--- config.mk ---
export PLATFORM = ihp-sg13g2
export DESIGN_NAME = control_unit
export DESIGN_NICKNAME = d
export VERILOG_FILES = /design/src/rtl/control_unit.sv
export SDC_FILE = /design/constraint.sdc
export NUM_CORES = 1
export LEC_CHECK = 0
export BUFFER_PORTS_ARGS = -buffer_cell sg13g2_buf_2
export CORE_AREA = 18 18 81 84
export DETAILED_ROUTE_END_ITERATION = 12
export DIE_AREA = 0 0 99 102
export GPL_TIMING_DRIVEN = 0
export SYNTH_ARGS = -nofsm -noshare
export SYNTH_HDL_FRONTEND = slang
export SYNTH_SLANG_ARGS = --single-unit
--- constraint.sdc ---
create_clock -name cu_clk -period 2.3 [get_ports cu_clk]
set_clock_uncertainty 0.1 [all_clocks]
set_input_delay 0.46 -clock cu_clk [delete_from_list [all_inputs] [get_ports cu_clk]]
set_output_delay 0.46 -clock cu_clk [all_outputs]
set_load 0.02 [all_outputs]
--- src/rtl/control_unit.sv ---
// -----------------------------------------------------------------------------
// control_unit
//
// Hard-wired sequencer for a simple accumulator machine. A six-state one-hot
// ring counter (T1..T6) walks every instruction through a common three-state
// fetch (T1-T3) and an opcode-specific execute (T4-T6). All datapath control
// strobes are decoded combinationally from the current T-state and cu_op.
//
// Optional feature: define CU_JC_EN to enable JC (0111, jump if carry).
// Without it 0111 is a NOP; the carry flag and its ADD/SUB capture stay.
//
// Ports
//   cu_clk       in   system clock, rising-edge active
//   cu_rst       in   asynchronous active-high reset
//   cu_op[3:0]   in   opcode (IR upper nibble), valid during T4-T6
//   cu_cy        in   ALU carry-out (bit 8 of the 9-bit result)
//   cu_pc_out    out  PC drives bus
//   cu_pc_inc    out  PC increment
//   cu_pc_load   out  PC loads from bus
//   cu_mar_load  out  MAR loads from bus
//   cu_ram_out   out  RAM drives bus
//   cu_ir_load   out  IR loads from bus
//   cu_ir_out    out  IR operand field drives bus
//   cu_a_load    out  A loads from bus
//   cu_a_out     out  A drives bus
//   cu_b_load    out  B loads from bus
//   cu_o_load    out  output register loads from bus
//   cu_alu_out   out  ALU drives bus
//   cu_alu_cut   out  ALU mode: 1 subtract, 0 add
//   cu_halt      out  processor halted
//   cu_cf        out  registered carry flag
//   cu_tstate    out  one-hot T-state, bit0=T1 .. bit5=T6
// -----------------------------------------------------------------------------
module control_unit (
    input  logic       cu_clk,
    input  logic       cu_rst,
    input  logic [3:0] cu_op,
    input  logic       cu_cy,
    output logic       cu_pc_out,
    output logic       cu_pc_inc,
    output logic       cu_pc_load,
    output logic       cu_mar_load,
    output logic       cu_ram_out,
    output logic       cu_ir_load,
    output logic       cu_ir_out,
    output logic       cu_a_load,
    output logic       cu_a_out,
    output logic       cu_b_load,
    output logic       cu_o_load,
    output logic       cu_alu_out,
    output logic       cu_alu_cut,
    output logic       cu_halt,
    output logic       cu_cf,
    output logic [5:0] cu_tstate
);

    // -------------------------------------------------------------------------
    // T-state encodings (one-hot ring)
    // -------------------------------------------------------------------------
    localparam logic [5:0] T1 = 6'b000001;
    localparam logic [5:0] T2 = 6'b000010;
    localparam logic [5:0] T3 = 6'b000100;
    localparam logic [5:0] T4 = 6'b001000;
    localparam logic [5:0] T5 = 6'b010000;
    localparam logic [5:0] T6 = 6'b100000;

    // -------------------------------------------------------------------------
    // Opcodes
    // -------------------------------------------------------------------------
    localparam logic [3:0] OP_LDA = 4'b0000;
    localparam logic [3:0] OP_ADD = 4'b0001;
    localparam logic [3:0] OP_SUB = 4'b0010;
    localparam logic [3:0] OP_JMP = 4'b0011;
    localparam logic [3:0] OP_JC  = 4'b0111;
    localparam logic [3:0] OP_OUT = 4'b1110;
    localparam logic [3:0] OP_HLT = 4'b1111;

`ifdef CU_JC_EN
    localparam logic JC_EN = 1'b1;
`else
    localparam logic JC_EN = 1'b0;
`endif

    // -------------------------------------------------------------------------
    // State
    // -------------------------------------------------------------------------
    logic [5:0] r_tstate;
    logic       r_halt;
    logic       r_cf;

    // -------------------------------------------------------------------------
    // Internal nets
    // -------------------------------------------------------------------------
    logic [5:0] w_tstate_next;
    logic       w_hlt_entry;
    logic       w_halt_active;
    logic       w_is_arith;
    logic       w_cf_capture;
    logic       w_ctl_en;

    // Raw (ungated) decode of the control word
    logic w_pc_out;
    logic w_pc_inc;
    logic w_pc_load;
    logic w_mar_load;
    logic w_ram_out;
    logic w_ir_load;
    logic w_ir_out;
    logic w_a_load;
    logic w_a_out;
    logic w_b_load;
    logic w_o_load;
    logic w_alu_out;
    logic w_alu_cut;

    // -------------------------------------------------------------------------
    // Halt detection
    // -------------------------------------------------------------------------
    // Halt must be visible in the very T4 cycle that decodes HLT, so the
    // registered flag is ORed with the live decode. Once latched, the flag
    // keeps the machine halted regardless of what cu_op does afterwards.
    assign w_hlt_entry   = (r_tstate == T4) && (cu_op == OP_HLT);
    assign w_halt_active = r_halt | w_hlt_entry;

    // Carry is captured only on the edge that closes T6 of ADD/SUB.
    assign w_is_arith   = (cu_op == OP_ADD) || (cu_op == OP_SUB);
    assign w_cf_capture = (r_tstate == T6) && w_is_arith && !w_halt_active;

    // Reset and halt both silence every strobe; reset also dominates halt.
    assign w_ctl_en = !cu_rst && !w_halt_active;

    // -------------------------------------------------------------------------
    // Ring counter next-state
    // -------------------------------------------------------------------------
    always_comb begin
        w_tstate_next = T1;
        case (r_tstate)
            T1:      w_tstate_next = T2;
            T2:      w_tstate_next = T3;
            T3:      w_tstate_next = T4;
            T4:      w_tstate_next = T5;
            T5:      w_tstate_next = T6;
            T6:      w_tstate_next = T1;
            // Any non-one-hot value (e.g. after an upset) restarts fetch.
            default: w_tstate_next = T1;
        endcase
    end

    // -------------------------------------------------------------------------
    // Sequential state
    // -------------------------------------------------------------------------
    always_ff @(posedge cu_clk or posedge cu_rst) begin
        if (cu_rst) begin
            r_tstate <= T1;
        end else if (!w_halt_active) begin
            r_tstate <= w_tstate_next;
        end
    end

    always_ff @(posedge cu_clk or posedge cu_rst) begin
        if (cu_rst) begin
            r_halt <= 1'b0;
        end else if (w_hlt_entry) begin
            r_halt <= 1'b1;
        end
    end

    always_ff @(posedge cu_clk or posedge cu_rst) begin
        if (cu_rst) begin
            r_cf <= 1'b0;
        end else if (w_cf_capture) begin
            r_cf <= cu_cy;
        end
    end

    // -------------------------------------------------------------------------
    // Control word decode
    // -------------------------------------------------------------------------
    always_comb begin
        w_pc_out   = 1'b0;
        w_pc_inc   = 1'b0;
        w_pc_load  = 1'b0;
        w_mar_load = 1'b0;
        w_ram_out  = 1'b0;
        w_ir_load  = 1'b0;
        w_ir_out   = 1'b0;
        w_a_load   = 1'b0;
        w_a_out    = 1'b0;
        w_b_load   = 1'b0;
        w_o_load   = 1'b0;
        w_alu_out  = 1'b0;
        w_alu_cut  = 1'b0;

        case (r_tstate)
            // ---------------- fetch: common to every opcode ----------------
            T1: begin
                w_pc_out   = 1'b1;
                w_mar_load = 1'b1;
            end
            T2: begin
                w_pc_inc = 1'b1;
            end
            T3: begin
                w_ram_out = 1'b1;
                w_ir_load = 1'b1;
            end

            // ---------------- execute ----------------
            T4: begin
                case (cu_op)
                    OP_LDA, OP_ADD, OP_SUB: begin
                        w_ir_out   = 1'b1;
                        w_mar_load = 1'b1;
                    end
                    OP_JMP: begin
                        w_ir_out  = 1'b1;
                        w_pc_load = 1'b1;
                    end
                    OP_JC: begin
                        if (JC_EN && r_cf) begin
                            w_ir_out  = 1'b1;
                            w_pc_load = 1'b1;
                        end
                    end
                    OP_OUT: begin
                        w_a_out  = 1'b1;
                        w_o_load = 1'b1;
                    end
                    default: begin
                    end
                endcase
            end
            T5: begin
                case (cu_op)
                    OP_LDA: begin
                        w_ram_out = 1'b1;
                        w_a_load  = 1'b1;
                    end
                    OP_ADD, OP_SUB: begin
                        w_ram_out = 1'b1;
                        w_b_load  = 1'b1;
                    end
                    default: begin
                    end
                endcase
            end
            T6: begin
                if (w_is_arith) begin
                    w_alu_out = 1'b1;
                    w_a_load  = 1'b1;
                    // Subtract mode only while the ALU actually owns the bus.
                    w_alu_cut = (cu_op == OP_SUB);
                end
            end
            default: begin
            end
        endcase
    end

    // -------------------------------------------------------------------------
    // Outputs
    // -------------------------------------------------------------------------
    assign cu_pc_out   = w_pc_out   & w_ctl_en;
    assign cu_pc_inc   = w_pc_inc   & w_ctl_en;
    assign cu_pc_load  = w_pc_load  & w_ctl_en;
    assign cu_mar_load = w_mar_load & w_ctl_en;
    assign cu_ram_out  = w_ram_out  & w_ctl_en;
    assign cu_ir_load  = w_ir_load  & w_ctl_en;
    assign cu_ir_out   = w_ir_out   & w_ctl_en;
    assign cu_a_load   = w_a_load   & w_ctl_en;
    assign cu_a_out    = w_a_out    & w_ctl_en;
    assign cu_b_load   = w_b_load   & w_ctl_en;
    assign cu_o_load   = w_o_load   & w_ctl_en;
    assign cu_alu_out  = w_alu_out  & w_ctl_en;
    assign cu_alu_cut  = w_alu_cut  & w_ctl_en;

    assign cu_halt   = w_halt_active & !cu_rst;
    assign cu_cf     = r_cf;
    assign cu_tstate = r_tstate;

endmodule

-- Word level (Yosys, flattened, before mapping)
Index checks and enable logic that the tools add are counted.
- muxes and demuxes: 21
- reductions and logical operators: 11
- bitwise logic cells: 14
- equality and inequality tests: 11
- operators by type and width (kind ; number):
    $pmux W6 S5 ; 1
    $mux W1 ; 17
    $and A1 B1 Y1 ; 13
    $eq A4 B2 Y1 const B ; 2
    $eq A4 B4 Y1 const B ; 2
    $eq A6 B1 Y1 const B ; 1
    $eq A6 B2 Y1 const B ; 1
    $eq A6 B3 Y1 const B ; 1
    $eq A6 B4 Y1 const B ; 1
    $eq A6 B5 Y1 const B ; 1
    $eq A6 B6 Y1 const B ; 1
    $pmux W1 S2 ; 3
    $eq A4 B1 Y1 const B ; 1
    $logic_and A1 B1 Y1 ; 4
    $logic_not A4 Y1 ; 1
    $reduce_or A4 Y1 ; 1
    $reduce_or A3 Y1 ; 1
    $logic_not A1 Y1 ; 2
    $reduce_or A2 Y1 ; 1
    $logic_or A1 B1 Y1 ; 1
    $or A1 B1 Y1 ; 1
- output and inout bits: 21
- register bits after elaboration: 8
- logic and storage cells: 60
- input port bits: 7

-- Depth between registers and ports, before layout
- word-level depth: 6
- gate-level depth with buffers: 4
- depth with buffers taken out: 4

-- Worst setup path after synthesis
Ideal clock, no wire load.
- kind: input to output
- start point: input cu_op[2]
- end point: output cu_ram_out
- cell stages on the path: 3
- path buffers: 0
- arrival: 1076 ps
- slack: 664 ps
- data required time: 1740 ps
- path through: nor4_2 nand4_1 o21ai_1
- word-level cells in the longest chain between the ends: 6
- elaborated cells on any way between the ends: 12
- those cells by class: eq/ne (3); mux (2); bitwise (2); reduce/logical (5)
- ends and longest elaborated chain (item ; line ; source):
    start, declared ; 37 ; input logic [3:0] cu_op,
    branches (longest 5 deep; another with $eq A4 B1 Y1) ; n/a ;
    $and A1 B1 Y1 * ; 267 ; assign cu_ram_out = w_ram_out & w_ctl_en;
    end, declared ; 43 ; output logic cu_ram_out,
Every way passes the cells marked *.

-- Worst setup path after layout
Ends and elaborated chain as after synthesis.

==> metrics.csv <==
stage,metric,value,unit
status,status,"complete, no violations",
grt,grt_usage,3.995,%
layout,diodes,0,
setup_path,critPathLaunch,cu_op[2],
floorplan,ios,28,
setup_path,cp-end-kind,output port,
setup_path,rr_endpoint,cu_tstate[0],
sta,fin_setup_tns,0,ns
worst_hold_path,hold_start,cu_tstate[4],
detailed_routing,vias,640,
clock_network,cts_hold_buf,0,
placement,dpl.hpwl,2233,um
detailed_routing,drc,0,
power_and_ir_drop,powerDensity,398.3,nW/um^2
setup_path,crit_family,simple AND/OR/NAND/NOR gates,
grt,antenna_found_initial,0,
setup_path,path_buf_inv,2,
layout,finish.utilization,33.53,%
grt,overflow,0,
synth,netlist_instances,79,
setup_path,r2r_start,cu_tstate[1],
clock_network,cts_made_buffers,3,
sta,drv_fanout,0,
detailed_routing,routedWlPerCell,23.82,um
placement,place_congestion,0.5502,
clock_network,clock_latency,0.15,ns
synth,synth_fp_nets,86,
power_and_ir_drop,peakVddDrop,2.727,mV
power_and_ir_drop,p_switching,185.2,uW
layout,drive_above_1_share,30.09,%
layout,design_area,1344,sq um
sta,period_share,82.86,%
floorplan,die_h,102,um
sta,worstMarginPinSlew,0.2549,ns
clock_network,cts.sinks,8,
floorplan,rows,17,
setup_path,worstPathArrival,1.35,ns
placement,dpl_worst_slack,0.4210,ns
sta,max_freq,0.5247,GHz
worst_hold_path,hold-path-cell-count,2,
grt,grt_max_degree,9,
power_and_ir_drop,sw_frac_of_total,34.58,%
power_and_ir_drop,p_int,350.2,uW
power_and_ir_drop,p_leak,0.1680,uW
synth,synthesis.area,1043,sq um
detailed_routing,first_pass_iters,4,
setup_path,crit_path_top_delay_cell,nand4_1,
floorplan,fp.dieW,99,um
synth,synth-seq-area-share,37.57,%
layout,final_nets,122,
worst_hold_path,whs_endpoint,cu_tstate[4],
clock_network,root_buffer,buf_2,
clock_network,cts.path.max_buffers,2,
setup_path,cp_common_cell,buf_2,
synth,syn_avg_cell_area,13.21,sq um
sta,rsz0062_at_grt,false,
detailed_routing,routed_via_density,5.664,
sta,final_hold_viol_count,0,
setup_path,cp-start-kind,input pin,
layout,area_growth,28.87,%
layout,n_fill_cell,287,
detailed_routing,first_iter_violations,36,
layout,instances_no_fill,113,
clock_network,cts_resized,0,
synth,yosys_warnings,1,
synth,ys_ff_latch,8,
placement,dp_cells,110,
worst_hold_path,hold_path.class,register to register,
floorplan,dieArea,10100,sq um
power_and_ir_drop,p_comb_share,41.8,%
clock_network,cts_tree,built,
floorplan,start_util,26.02,%
placement,place_area,1317,sq um
clock_network,postCtsSetupBuffers,0,
power_and_ir_drop,pwr-share-seq,48.0,%
sta,final_max_slew_viol_count,0,
placement,portBuffers,27,
sta,finalSetupViolCount,0,
floorplan,core,4010,sq um
grt,grt_pass1_wl,4420,um
sta,timing.final.ws_setup,0.3941,ns
setup_path,path_cells,"buf_2, nor4_2, nand4_1, o21ai_1, buf_2",
floorplan,taps,0,
setup_path,cp_num_cells,5,
setup_path,r2r_cells,5,
setup_path,cp_slowest_stage_delay,0.27,ns
setup_path,r2r_slack,1.13,ns
detailed_routing,ant_nets,0,
clock_network,clk_pin_slew,0.04,ns
synth,ys_types,22,
setup_path,cp_max_fo,4,
grt,first_global_vias,685,
detailed_routing,wl,2692,um
power_and_ir_drop,power_frac_clock,10.3,%
clock_network,cts.htree.levels,1,
sta,relSlewSlack,89.83,%
run,max_cap_viol_count,0,
setup_path,required,1.74,ns
sta,finalCriticalPeriod,1.906,ns
setup_path,critPathKind,input pin to output port,
state kept, by name, indices dropped and copies added (netlist names):
register	flops
cu_tstate	6
cu_cf	1
r_halt	1
cell usage after synthesis (all sizes together):
| cell | count | area, sq um |
|---|---|---|
| nor2 | 9 | 65.32 |
| nand3 | 3 | 27.22 |
| dfrbpq | 8 | 391.9 |
| nand2 | 11 | 79.83 |
| o21ai | 10 | 90.72 |
| nor4 | 4 | 54.43 |
| nand4 | 3 | 32.66 |
| inv | 7 | 38.10 |
| xnor2 | 1 | 14.52 |
| or2 | 2 | 18.14 |
| nand2b | 5 | 45.36 |
| a21oi | 1 | 14.52 |
| nor3 | 2 | 18.14 |
| buf | 2 | 14.52 |
| mux2 | 2 | 36.29 |
| and4 | 1 | 16.33 |
| nor2b | 4 | 39.92 |
| and2 | 2 | 18.14 |
| xor2 | 1 | 14.52 |
| a21o | 1 | 12.70 |
per-stage QoR:
stage,total power [uW],hold WS [ns]
floorplan,404.2,0.2325
global placement,471.1,0.2121
detailed placement,485.5,0.1936
CTS,539.3,0.2076
global route,573.5,0.2327
finish,535.5,0.2015
layout by cell type, fill, tap and decap left out, types with 2 or more instances in the layout:
cell type	n
nand2_1	11
nor4_1	3
buf_1	6
nand4_1	3
o21ai_1	10
buf_2	30
and2_1	2
dfrbpq_1	8
nor2b_1	3
inv_1	7
or2_1	2
nor2_1	9
mux2_1	2
nand2b_1	5
nand3_1	3
nor3_1	2
power groups by stage:
stage | Clock, uW | Sequential (uW) | Combinational, uW
after global routing | 62.4 | 261 | 250
final | 54.9 | 257 | 224
after floorplan | 0 | 275 | 129
after detailed placement | 0 | 260 | 225
after global placement | 0 | 272 | 199
after CTS | 55.9 | 258 | 226
routing by layer:
metal | vias up | GRT usage (%) | wire, um
Metal5 | - | 0 | 0
Metal4 | 0 | 0 | 56
Metal3 | 10 | 6.206 | 1272
Metal2 | 290 | 10.16 | 1363
Metal1 | 340 | - | -
layout make-up:
class                      count  area, sq um  area share [%]
buffer                         2        14.52           1.080
clock buffer                   3        27.22           2.024
inverter                       7        38.10           2.834
multi-input combinational     62        598.8           44.53
sequential                     8        391.9           29.15
timing repair buffer          31        274.0           20.38
tightest hold or removal path: cells and delay by family, from the launching register on:
| kind | cells | cell delay [ns] |
|---|---|---|
| compound gates | 1 | 0.04 |
| flops | 1 | 0.19 |
| simple gates | 1 | 0.04 |
how the worst max path moves through the flow:
stage / end / slack [ns]
after floorplan: cu_ram_out / 0.66
after global placement: cu_a_load / 0.47
after detailed placement: cu_ram_out / 0.42
after CTS: cu_ram_out / 0.44
after global routing: cu_mar_load / 0.34
final: cu_ram_out / 0.39
kinds of logic after synthesis:
group                  Yosys count  synth area share (%)
multiplexers                     2                 3.478
AO/OA/AOI/OAI                   12                 11.30
buffers and inverters            9                 5.043
XOR/XNOR                         2                 2.783
AND/OR/NAND/NOR                 46                 39.83
flip-flops                       8                 37.57
(Power assumes the default switching activity.)
